## config.mk

```make
export PLATFORM = asap7
export DESIGN_NAME = regfile_wb_arbiter
export DESIGN_NICKNAME = d
export VERILOG_FILES = /design/src/rtl/regfile_wb_arbiter.sv
export SDC_FILE = /design/constraint.sdc
export NUM_CORES = 1
export LEC_CHECK = 0
export BUFFER_PORTS_ARGS = -buffer_cell BUFx4_ASAP7_75t_R
export CORE_UTILIZATION = 50
export CORNER = BC
export DETAILED_ROUTE_END_ITERATION = 10
export GPL_ROUTABILITY_DRIVEN = 0
export PLACE_DENSITY = 0.81
export SETUP_SLACK_MARGIN = 30.0
export SYNTH_ARGS = -nofsm -noshare
export SYNTH_HDL_FRONTEND = slang
export SYNTH_SLANG_ARGS = --single-unit
```

## constraint.sdc

```tcl
# times in ps, capacitances in fF
create_clock -name clk -period 205 [get_ports clk]
set_input_delay 10.25 -clock clk [delete_from_list [all_inputs] [get_ports clk]]
set_output_delay 10.25 -clock clk [all_outputs]
set_load 0.5 [all_outputs]
```

## src/rtl/regfile_wb_arbiter.sv

```systemverilog
// Register file write-port arbiter: pipeline writeback vs. multi-cycle MDU.
// Tracks MDU-pending destinations and forces a WB bubble when the MDU starves.
module regfile_wb_arbiter #(
    parameter int STARVE_LIMIT = 4,
    parameter int DATA_W       = 32
) (
    input  logic              clk,
    input  logic              rst,
    input  logic              wb_we,
    input  logic [4:0]        wb_addr,
    input  logic [DATA_W-1:0] wb_data,
    input  logic              mdu_issue,
    input  logic [4:0]        mdu_issue_addr,
    input  logic              mdu_valid,
    output logic              mdu_ready,
    input  logic [4:0]        mdu_addr,
    input  logic [DATA_W-1:0] mdu_data,
    output logic              rf_we,
    output logic [4:0]        rf_waddr,
    output logic [DATA_W-1:0] rf_wdata,
    input  logic [4:0]        rs_addr,
    input  logic [4:0]        rt_addr,
    output logic              rs_busy,
    output logic              rt_busy,
    output logic              pipe_stall,
    output logic              proto_err
);

    localparam logic [3:0] LIM = 4'(STARVE_LIMIT);

    logic [31:0] busy;
    logic [31:0] busy_nxt;
    logic [3:0]  wait_cnt;
    logic        a_act;
    logic        hs;
    logic        blocked;
    logic        iss_act;
    logic        waw;

    assign a_act     = wb_we && (wb_addr != 5'd0);
    assign mdu_ready = !a_act;
    assign hs        = mdu_valid && mdu_ready;
    assign blocked   = mdu_valid && !mdu_ready;
    assign iss_act   = mdu_issue && (mdu_issue_addr != 5'd0);
    assign waw       = iss_act && busy[mdu_issue_addr];

    assign rs_busy = busy[rs_addr];
    assign rt_busy = busy[rt_addr];

    always_comb begin
        rf_we    = 1'b0;
        rf_waddr = 5'd0;
        rf_wdata = '0;
        if (a_act) begin
            rf_we    = 1'b1;
            rf_waddr = wb_addr;
            rf_wdata = wb_data;
        end else if (hs && (mdu_addr != 5'd0)) begin
            rf_we    = 1'b1;
            rf_waddr = mdu_addr;
            rf_wdata = mdu_data;
        end
    end

    // Set is applied after clear so a same-cycle issue to the retiring reg wins.
    always_comb begin
        busy_nxt = busy;
        if (hs)
            busy_nxt[mdu_addr] = 1'b0;
        if (iss_act)
            busy_nxt[mdu_issue_addr] = 1'b1;
        busy_nxt[0] = 1'b0;
    end

    always_ff @(posedge clk or posedge rst) begin
        if (rst) begin
            busy       <= '0;
            wait_cnt   <= 4'd0;
            pipe_stall <= 1'b0;
            proto_err  <= 1'b0;
        end else begin
            busy <= busy_nxt;

            if (blocked) begin
                if (wait_cnt != LIM)
                    wait_cnt <= wait_cnt + 4'd1;
            end else begin
                wait_cnt <= 4'd0;
            end

            if (hs)
                pipe_stall <= 1'b0;
            else if (blocked && (wait_cnt == LIM - 4'd1))
                pipe_stall <= 1'b1;

            if (waw || (a_act && pipe_stall))
                proto_err <= 1'b1;
        end
    end

endmodule

```

# [Yosys cells after proc, flatten, opt, wreduce, memory -nomap -nowiden]
# Cells that the tools add are included.
[classes] addsub=1 magnitude_cmp=6 eq_ne=3 mux=22 n_bitwise=3 n_reduce_logical=16
[ops] cell="2-to-1 mux 32 bit" count=4
[ops] cell="bitwise AND 32 bit" count=1
[ops] cell="NOT 32 bit" count=1
[ops] cell="OR 32 bit" count=1
[ops] cell="less-than comparator 5 x 6 -> 1 bit (second input constant)" count=4
[ops] cell="binary-select mux 1 bit (select 5 bit)" count=3
[ops] cell="nonzero test 5 bit" count=3
[ops] cell="demux 1 bit (select 5 bit)" count=2
[ops] cell="greater-or-equal comparator 5 x 1 -> 1 bit (second input constant)" count=2
[ops] cell="logical AND 1 bit" count=10
[ops] cell="2-to-1 mux 5 bit" count=2
[ops] cell="2-to-1 mux 1 bit" count=9
[ops] cell="2-to-1 mux 4 bit" count=2
[ops] cell="adder 4 x 1 -> 4 bit (second input constant)" count=1
[ops] cell="equality test 4 x 2 -> 1 bit (second input constant)" count=1
[ops] cell="!= test 4 x 3 -> 1 bit (second input constant)" count=1
[ops] cell="!= test 2 x 1 -> 1 bit (second input constant)" count=1
[ops] cell="nonzero test 2 bit" count=1
[ops] cell="logical NOT 1 bit" count=1
[ops] cell="logical OR 1 bit" count=1
[totals] reg_bits=37 inputBits=94 output_inout_bits=43 wordCells=55

# [Depth between registers and ports, before layout]
# Gate-level depths: netlist (run 1).
[logic_depth] word_depth=9 depth_mapped=8 depth_no_buf=7

# [Least setup slack after synthesis (run 1)]
# Ideal clock, no wire load.
[synth_path] path_type="register to register" from="reg busy[14]" to="reg proto_err" setup_time_ps=15.0 arrival_ps=155.5 required_ps=190.0 slack_ps=34.5 stages_incl_launch_ff=7 n_path_buf=0 period_less_slack_ps=170.5 path_cell_list="DFFASRHQNx1 -> AND2x2 -> AO21x1 -> OR4x1 -> AO33x2 -> AND4x1 -> OAI21x1"
[synth_between] elab_chain_cells=4
[synth_rtl] item="start, declared" line="31" text="logic [31:0] busy;"
[synth_rtl] item="start signal, assigned" line="82" text="busy <= busy_nxt;"
[synth_rtl] item="binary-select mux 1 bit (select 5 bit)" line="45" text="assign waw = iss_act && busy[mdu_issue_addr];"
[synth_rtl] item="2-to-1 mux 1 bit (implied by the code)" line="45"
[synth_rtl] item="logical AND 1 bit" line="45"
[synth_rtl] item="logical OR 1 bit" line="96" text="if (waw || (a_act && pipe_stall))"
[synth_rtl] item="end signal, assigned" line="80" text="proto_err <= 1'b0;"
[synth_rtl] item="end signal, assigned" line="97" text="proto_err <= 1'b1;"
[synth_rtl] item="end, declared" line="26" text="output logic proto_err"
# No other way between the ends. The select of a mux whose other input is x is not followed.
# A chain may end at the register's enable or synchronous reset.

# [Worst setup path after layout (run 1)]
[layout_path] from="reg busy[19]" to="out rt_busy"
[layout_between] elab_chain_cells=2
[layout_rtl] item="binary-select mux 1 bit (select 5 bit)" line="48" text="assign rt_busy = busy[rt_addr];"
[layout_rtl] item="2-to-1 mux 1 bit (implied by the code)" line="48"
[layout_rtl] item="end, declared" line="24" text="output logic rt_busy,"
# No other way between the ends. The select of a mux whose other input is x is not followed.

==> results.md, run 1 <==
- Status: complete, but fails checks
- Failing checks: negative setup slack
- Total Nets Final: 659
- Synth Cell Area: 47.2 µm²
- Layout Utilization: 71.8%
- 1st-pass router iterations: 4
- Normalized max-slew margin: 71.1%
- Smallest setup slack after layout: -25.6 ps
- IO Port Bufs: 136
- Initial DRC Count: 175
- Gr ovfl total: 0
- Final setup viols: 2
- Core Footprint: 91.3 µm²
- PwrDens: 14800 nW/µm²
- Peak VDD IR: 0.00535 V
- Wl on M2: 424 µm
- Reg clk slew, reported paths: 32 ps
- Area Overhead vs Synth: 39.0%
- Yosys warns: 1
- Clock skew: 3.96 ps
- WL M3: 675 µm
- M4 WL post-DR: 213 µm
- Die Wd: 11.7 µm
- Vias in the first global route: 4437
- Final instance area: 65.6 µm²
- DRT Wirelength: 1.40 mm
- Synth cell types: 33
- Worst-Margin Slew: 92.6 ps
- TritonCTS Sinks: 37
- Post-synth top area share: 29.7%
- Minimum clock period after layout: 231 ps
- Max Slew Vio Count: 0
- Die height: 11.7 µm
- Clock root buffer: BUFx2
- Synth area leader: DFFASRHQNx1
- Synth cell count leaders: 50 x AO21x1, 38 x AO32x1, 38 x NAND2x1
- Placed instance area: 63.3 µm²
- Die area: 137 µm²
- H-tree Lvls: 2
- Crit path max fanout: 3
- CP startpoint kind: flip-flop
- Cells after Synth: 391
- Synth Flop Type: DFFASRHQNx1
- Leak pwr: 36.9 nW
- First-pass GRT wire length: 2.16 mm
- Count leader, synth: AO21x1
- ANT cells: 0
- Num rows: 35
- Final period utilization: 112%
- Crit path kind: flip-flop to output pin
- Vias per inst: 7.51
- Unrepaired setup endpoints after global routing: yes
- Max cap viols: 0
- Highest metal used: M5
- Fmax: 4.34 GHz
- Critical Path RT: 195 ps
- Hold Path Class: input pin to flip-flop
- Num ports: 137
- Register area share after synthesis: 29.7%
- Total CTS buffers: 5
- Main area contributors after synthesis: DFFASRHQNx1 30%, AO32x1 9.4%, AO21x1 9.3%
- Post-route ant nets: 0
- Arr. time, crit path: 220 ps
- Clock tree from TritonCTS: built
- Largest net degree at the start of global routing: 38
- Initial core utilization: 51.7%
- Avg WL per Cell: 2.20 µm
- Asr flop ratio synth: 100%
- Clk buf depth: 2
- Final Hold Viols: 0
- Dpl hpwl: 1.13 mm
- Via Count: 4777
- Share of layout cells above drive strength 1: 41.3%
- Syn avg cell area: 0.121 µm²
- Flops & latches, synth: 37
- GRT Util Overall: 12.1%
- Crit path capture type: output pin
- Skew-Pair Late Insertion Delay: 41 ps
- DRC: 0
==> placed cells by master, fill, tap and decap left out, drive strengths merged, types with 2 or more instances in the layout <==
master,instances
OR4,4
AND2,8
OR2,5
OA22,2
OAI22,3
INV,43
NAND2,39
BUF,163
OA21,6
AO21,50
DFFASRHQN,37
OR3,25
AND3,19
OAI21,31
TIEHI,37
AO33,2
AND4,4
NOR2,9
AO32,38
OA211,35
==> layer usage <==
layer  GRT usage [%]  up-vias
M2              25.7     2468
M5              3.53        0
M7                 0        -
M6                 0        0
M1                 -     1770
M4              6.11      103
M3              24.0      436
==> area by class of cell <==
cell class / instances / area, µm²
clock inverters: 3 / 0.510
clock buffers: 5 / 0.365
inverters: 41 / 1.92
flip-flops and latches: 37 / 14.0
tie cells: 37 / 1.62
multi-input cells: 285 / 29.1
fillers: 502 / 25.7
well taps: 70 / 2.04
repair buffers: 158 / 16.1
==> final timing paths <==
check                              startpoint               endpoint  depth (start not counted)  slack, ps
max                        busy[19]$_DFF_PP0_                rt_busy                          7        -26
min                         mdu_issue_addr[2]      busy[2]$_DFF_PP0_                          3          3
max reg2reg                busy[14]$_DFF_PP0_  proto_err$_DFFE_PP0P_                          6         17
min reg2reg                busy[25]$_DFF_PP0_     busy[25]$_DFF_PP0_                          1         43
max in group asynchronous                 rst     busy[19]$_DFF_PP0_                          4        170
min in group asynchronous                 rst     busy[12]$_DFF_PP0_                          4          6
==> worst max-delay path, cell delays in order (launching register included) <==
cell and delay (ps):
DFFASRHQNx1 53, NAND2x1 8, OA211x2 27, OR3x1 20
OA211x2 27, OR3x1 20, OA21x2 14, BUFx6f 11
==> what timing repair did <==
item                                    4_1_cts  5_1_grt
setup buffers                                 7        0
resized for setup                             4        3
hold buffers                                  4        3
pin swaps                                    15        4
endpoints found under the setup margin       29       35
endpoints found under the hold margin        25        6
==> state kept, by name, summed over array words and instances (netlist names) <==
register	flops
pipe_stall	1
proto_err	1
busy	31
wait_cnt	4
==> cell families after synthesis <==
kind of cell	share of synthesized area (%)
AO/OA/AOI/OAI	39.0
other	0.0927
AND/OR/NAND/NOR	21.9
buffers and inverters	8.62
XOR/XNOR	0.680
flip-flops	29.7
==> per-stage QoR <==
stage	worst slack, ps	power (W)	instances	setup TNS, ps	hold slack [ps]
floorplan	34.5	0.000653	427	0	13.7
global placement	16.5	0.000793	614	0	35.4
detailed placement	14.6	0.000798	614	0	36.0
CTS	-25.8	0.000965	633	-51.3	0.168
global route	-30.7	0.000999	636	-60.6	1.78
finish	-25.6	0.000969	636	-49.8	2.98
==> report_power, final <==
part           total, W  leakage, nW  internal [W]  switching (W)
logic          0.000455         31.9      0.000267       0.000188
clock network  0.000155        0.458     0.0000462       0.000109
registers      0.000358         4.55      0.000302      0.0000566
total          0.000969         36.9      0.000615       0.000354
No activity file was read; power rests on OpenSTA's default activity.
==> run 2: changes to the inputs <==
--- a/config.mk
+++ b/config.mk
@@ -10,6 +10,7 @@
 export CORNER = BC
 export DETAILED_ROUTE_END_ITERATION = 10
 export GPL_ROUTABILITY_DRIVEN = 0
+export MAX_ROUTING_LAYER = M5
 export PLACE_DENSITY = 0.81
 export SETUP_SLACK_MARGIN = 30.0
 export SYNTH_ARGS = -nofsm -noshare
==> run 2 against run 1 <==
The flow still finishes with violations (negative setup slack). Register-to-register slack about the same. Count of clock-buffer cells in the layout unchanged. Total power up 0.11%. Die area unchanged. Largest cell class unchanged.
==> results.md, run 2 (synthesized netlist as in run 1, its figures left out) <==
- Via Count: 4843 (+1.4%)
- Initial DRC Count: 156 (-11%)
- Hold slack: 1.38 ps (-1.60 ps)
- Clock skew: 4.04 ps (+0.0780 ps)
- ANT cells: 0 (unchanged)
- Smallest setup slack after layout: -24.4 ps (+1.24 ps)
- Layout Utilization: 71.7% (-0.096 points)
- DRT Wirelength: 1.42 mm (+1.5%)
- Die Wd: 11.7 µm (unchanged)
- Skew-Pair Late Insertion Delay: 41 ps (about the same)
- Unrepaired setup endpoints after global routing: yes
- Dpl hpwl: 1.14 mm (+1.1%)
- Largest Register: busy
- DRC: 0 (unchanged)
- Crit path max fanout: 3 (unchanged)
- Total CTS buffers: 5 (unchanged)
- Clk buf depth: 2 (unchanged)
- Core Footprint: 91.3 µm² (unchanged)
- Leak pwr: 36.9 nW (+0.16%)
- Largest registers: busy x31, wait_cnt x4
- Max reg flops: 31 (unchanged)
- Final period utilization: 112% (-0.60 points)
- PwrDens: 14800 nW/µm² (+0.25%)
- Initial core utilization: 51.7% (unchanged)
- TritonCTS Sinks: 37 (unchanged)
- Setup_tns: -47.0 ps (+2.87 ps)
- M4 WL post-DR: 203 µm (-4.7%)
- Total Nets Final: 657 (-0.30%)
- WL M3: 694 µm (+2.8%)
- Max Slew Vio Count: 0 (unchanged)
- Worst-Margin Slew: 92.2 ps (-0.427 ps)
- Gr ovfl total: 0 (unchanged)
- Normalized max-slew margin: 71.2% (+0.13 points)
- Largest net degree at the start of global routing: 38 (unchanged)
- Share of layout cells above drive strength 1: 41.0% (-0.39 points)
- Vias per inst: 7.64 (+1.7%)
- Arr. time, crit path: 219 ps (about the same)
- 1st-pass router iterations: 4 (unchanged)
- Most frequent cells in the layout: 134 x BUFx4, 50 x AO21x1, 38 x NAND2x1, 38 x AO32x1
- Area Overhead vs Synth: 38.8%
- Crit path kind: flip-flop to output pin
- CP startpoint kind: flip-flop
- Max cap viols: 0 (unchanged)
- Clock root buffer: BUFx2
- Reg clk slew, reported paths: 32 ps (about the same)
- Hold Path Class: input pin to flip-flop
- Die height: 11.7 µm (unchanged)
- Placed instance area: 63.3 µm² (about the same)
- Crit path capture type: output pin
- Failing checks: negative setup slack
- First-pass GRT wire length: 2.19 mm (+1.1%)
- Vias in the first global route: 4437 (unchanged)
- IO Port Bufs: 136 (unchanged)
- Minimum clock period after layout: 229 ps (-1.24 ps)
- GRT Util Overall: 16.0% (+3.8 points)
- H-tree Lvls: 2 (unchanged)
- Clock tree from TritonCTS: built
- Die area: 137 µm² (unchanged)
- Final setup viols: 2 (unchanged)
- Num ports: 137 (unchanged)
- Status: complete, but fails checks
- Fmax: 4.36 GHz (+0.54%)
- Critical Path RT: 195 ps (about the same)
- Post-route ant nets: 0 (unchanged)
- Wl on M2: 440 µm (+3.8%)
- Final Hold Viols: 0 (unchanged)
- Commonest non-fill, non-tap cell in the layout: BUFx4
- Avg WL per Cell: 2.24 µm (+1.8%)
- Num rows: 35 (unchanged)
- Peak VDD IR: 0.00517 V (-3.5%)
- Final instance area: 65.5 µm² (-0.13%)
==> run 2: changes by cell type in the layout (fill, tap and decap cells not counted), sizes merged <==
cell | before | now
AND2 | 8 | 9
BUF | 163 | 160
==> run 2: critical path: stages, from the launching register on <==
cell,delay (ps)
DFFASRHQNx1,54
NAND2x1,8
OA211x2,26
OR3x1,20
OA211x2,25
OR3x1,20
OA21x2,14
BUFx6f,12
==> run 2: path summary, 6_finish.rpt <==
check / from / to / slack, ps / cells after the start
max: busy[18]$_DFF_PP0_ / rt_busy / -24 / 7
min: mdu_addr[0] / busy[25]$_DFF_PP0_ / 1 / 3
min in group asynchronous: rst / wait_cnt[0]$_DFFE_PP0P_ / 7 / 4
max reg2reg: busy[14]$_DFF_PP0_ / proto_err$_DFFE_PP0P_ / 17 / 6
min reg2reg: pipe_stall$_DFFE_PP0P_ / pipe_stall$_DFFE_PP0P_ / 43 / 1
max in group asynchronous: rst / busy[1]$_DFF_PP0_ / 167 / 4
==> run 2: per-stage QoR <==
| step | total power [W] | setup slack (ps) | instances |
|---|---|---|---|
| finish | 0.000970 | -24.4 | 634 |
| global route | 0.000995 | -28.8 | 634 |
| CTS | 0.000961 | -25.8 | 632 |
| detailed placement | 0.000799 | 14.8 | 615 |
| global placement | 0.000792 | 16.1 | 615 |
| floorplan | 0.000653 | 34.5 | 427 |
==> run 2: timing repair <==
action | 4_1_cts | 5_1_grt
pin swaps | 14 | 14
hold buffers | 3 | 1
gates resized for setup | 4 | 5
endpoints found under the hold margin | 24 | 1
endpoints found under the setup margin | 18 | 32
cloned | 1 | 0
setup buffers | 5 | 1
==> run 2: power by group <==
group          internal [W]  switching, W  leakage, nW  total [W]
clock network     0.0000462      0.000108        0.458   0.000155
logic              0.000267      0.000189         31.9   0.000456
registers          0.000302     0.0000574         4.55   0.000359
==> run 2: layer usage <==
layer	GRT usage, %	up-vias	part of all wire (%)
M1	-	1767	-
M2	25.6	2523	31
M3	25.2	442	49
M4	5.64	111	14
M5	3.26	0	6.0
M6	-	0	0
M7	-	-	0
==> run 2: area by class of cell <==
| class | instances | area, µm² |
|---|---|---|
| fillers | 515 | 25.8 |
| multi-input cells | 286 | 29.2 |
| flip-flops and latches | 37 | 14.0 |
| clock inverters | 3 | 0.510 |
| well taps | 70 | 2.04 |
| inverters | 41 | 1.92 |
| repair buffers | 155 | 15.8 |
| clock buffers | 5 | 0.365 |
| tie cells | 37 | 1.62 |
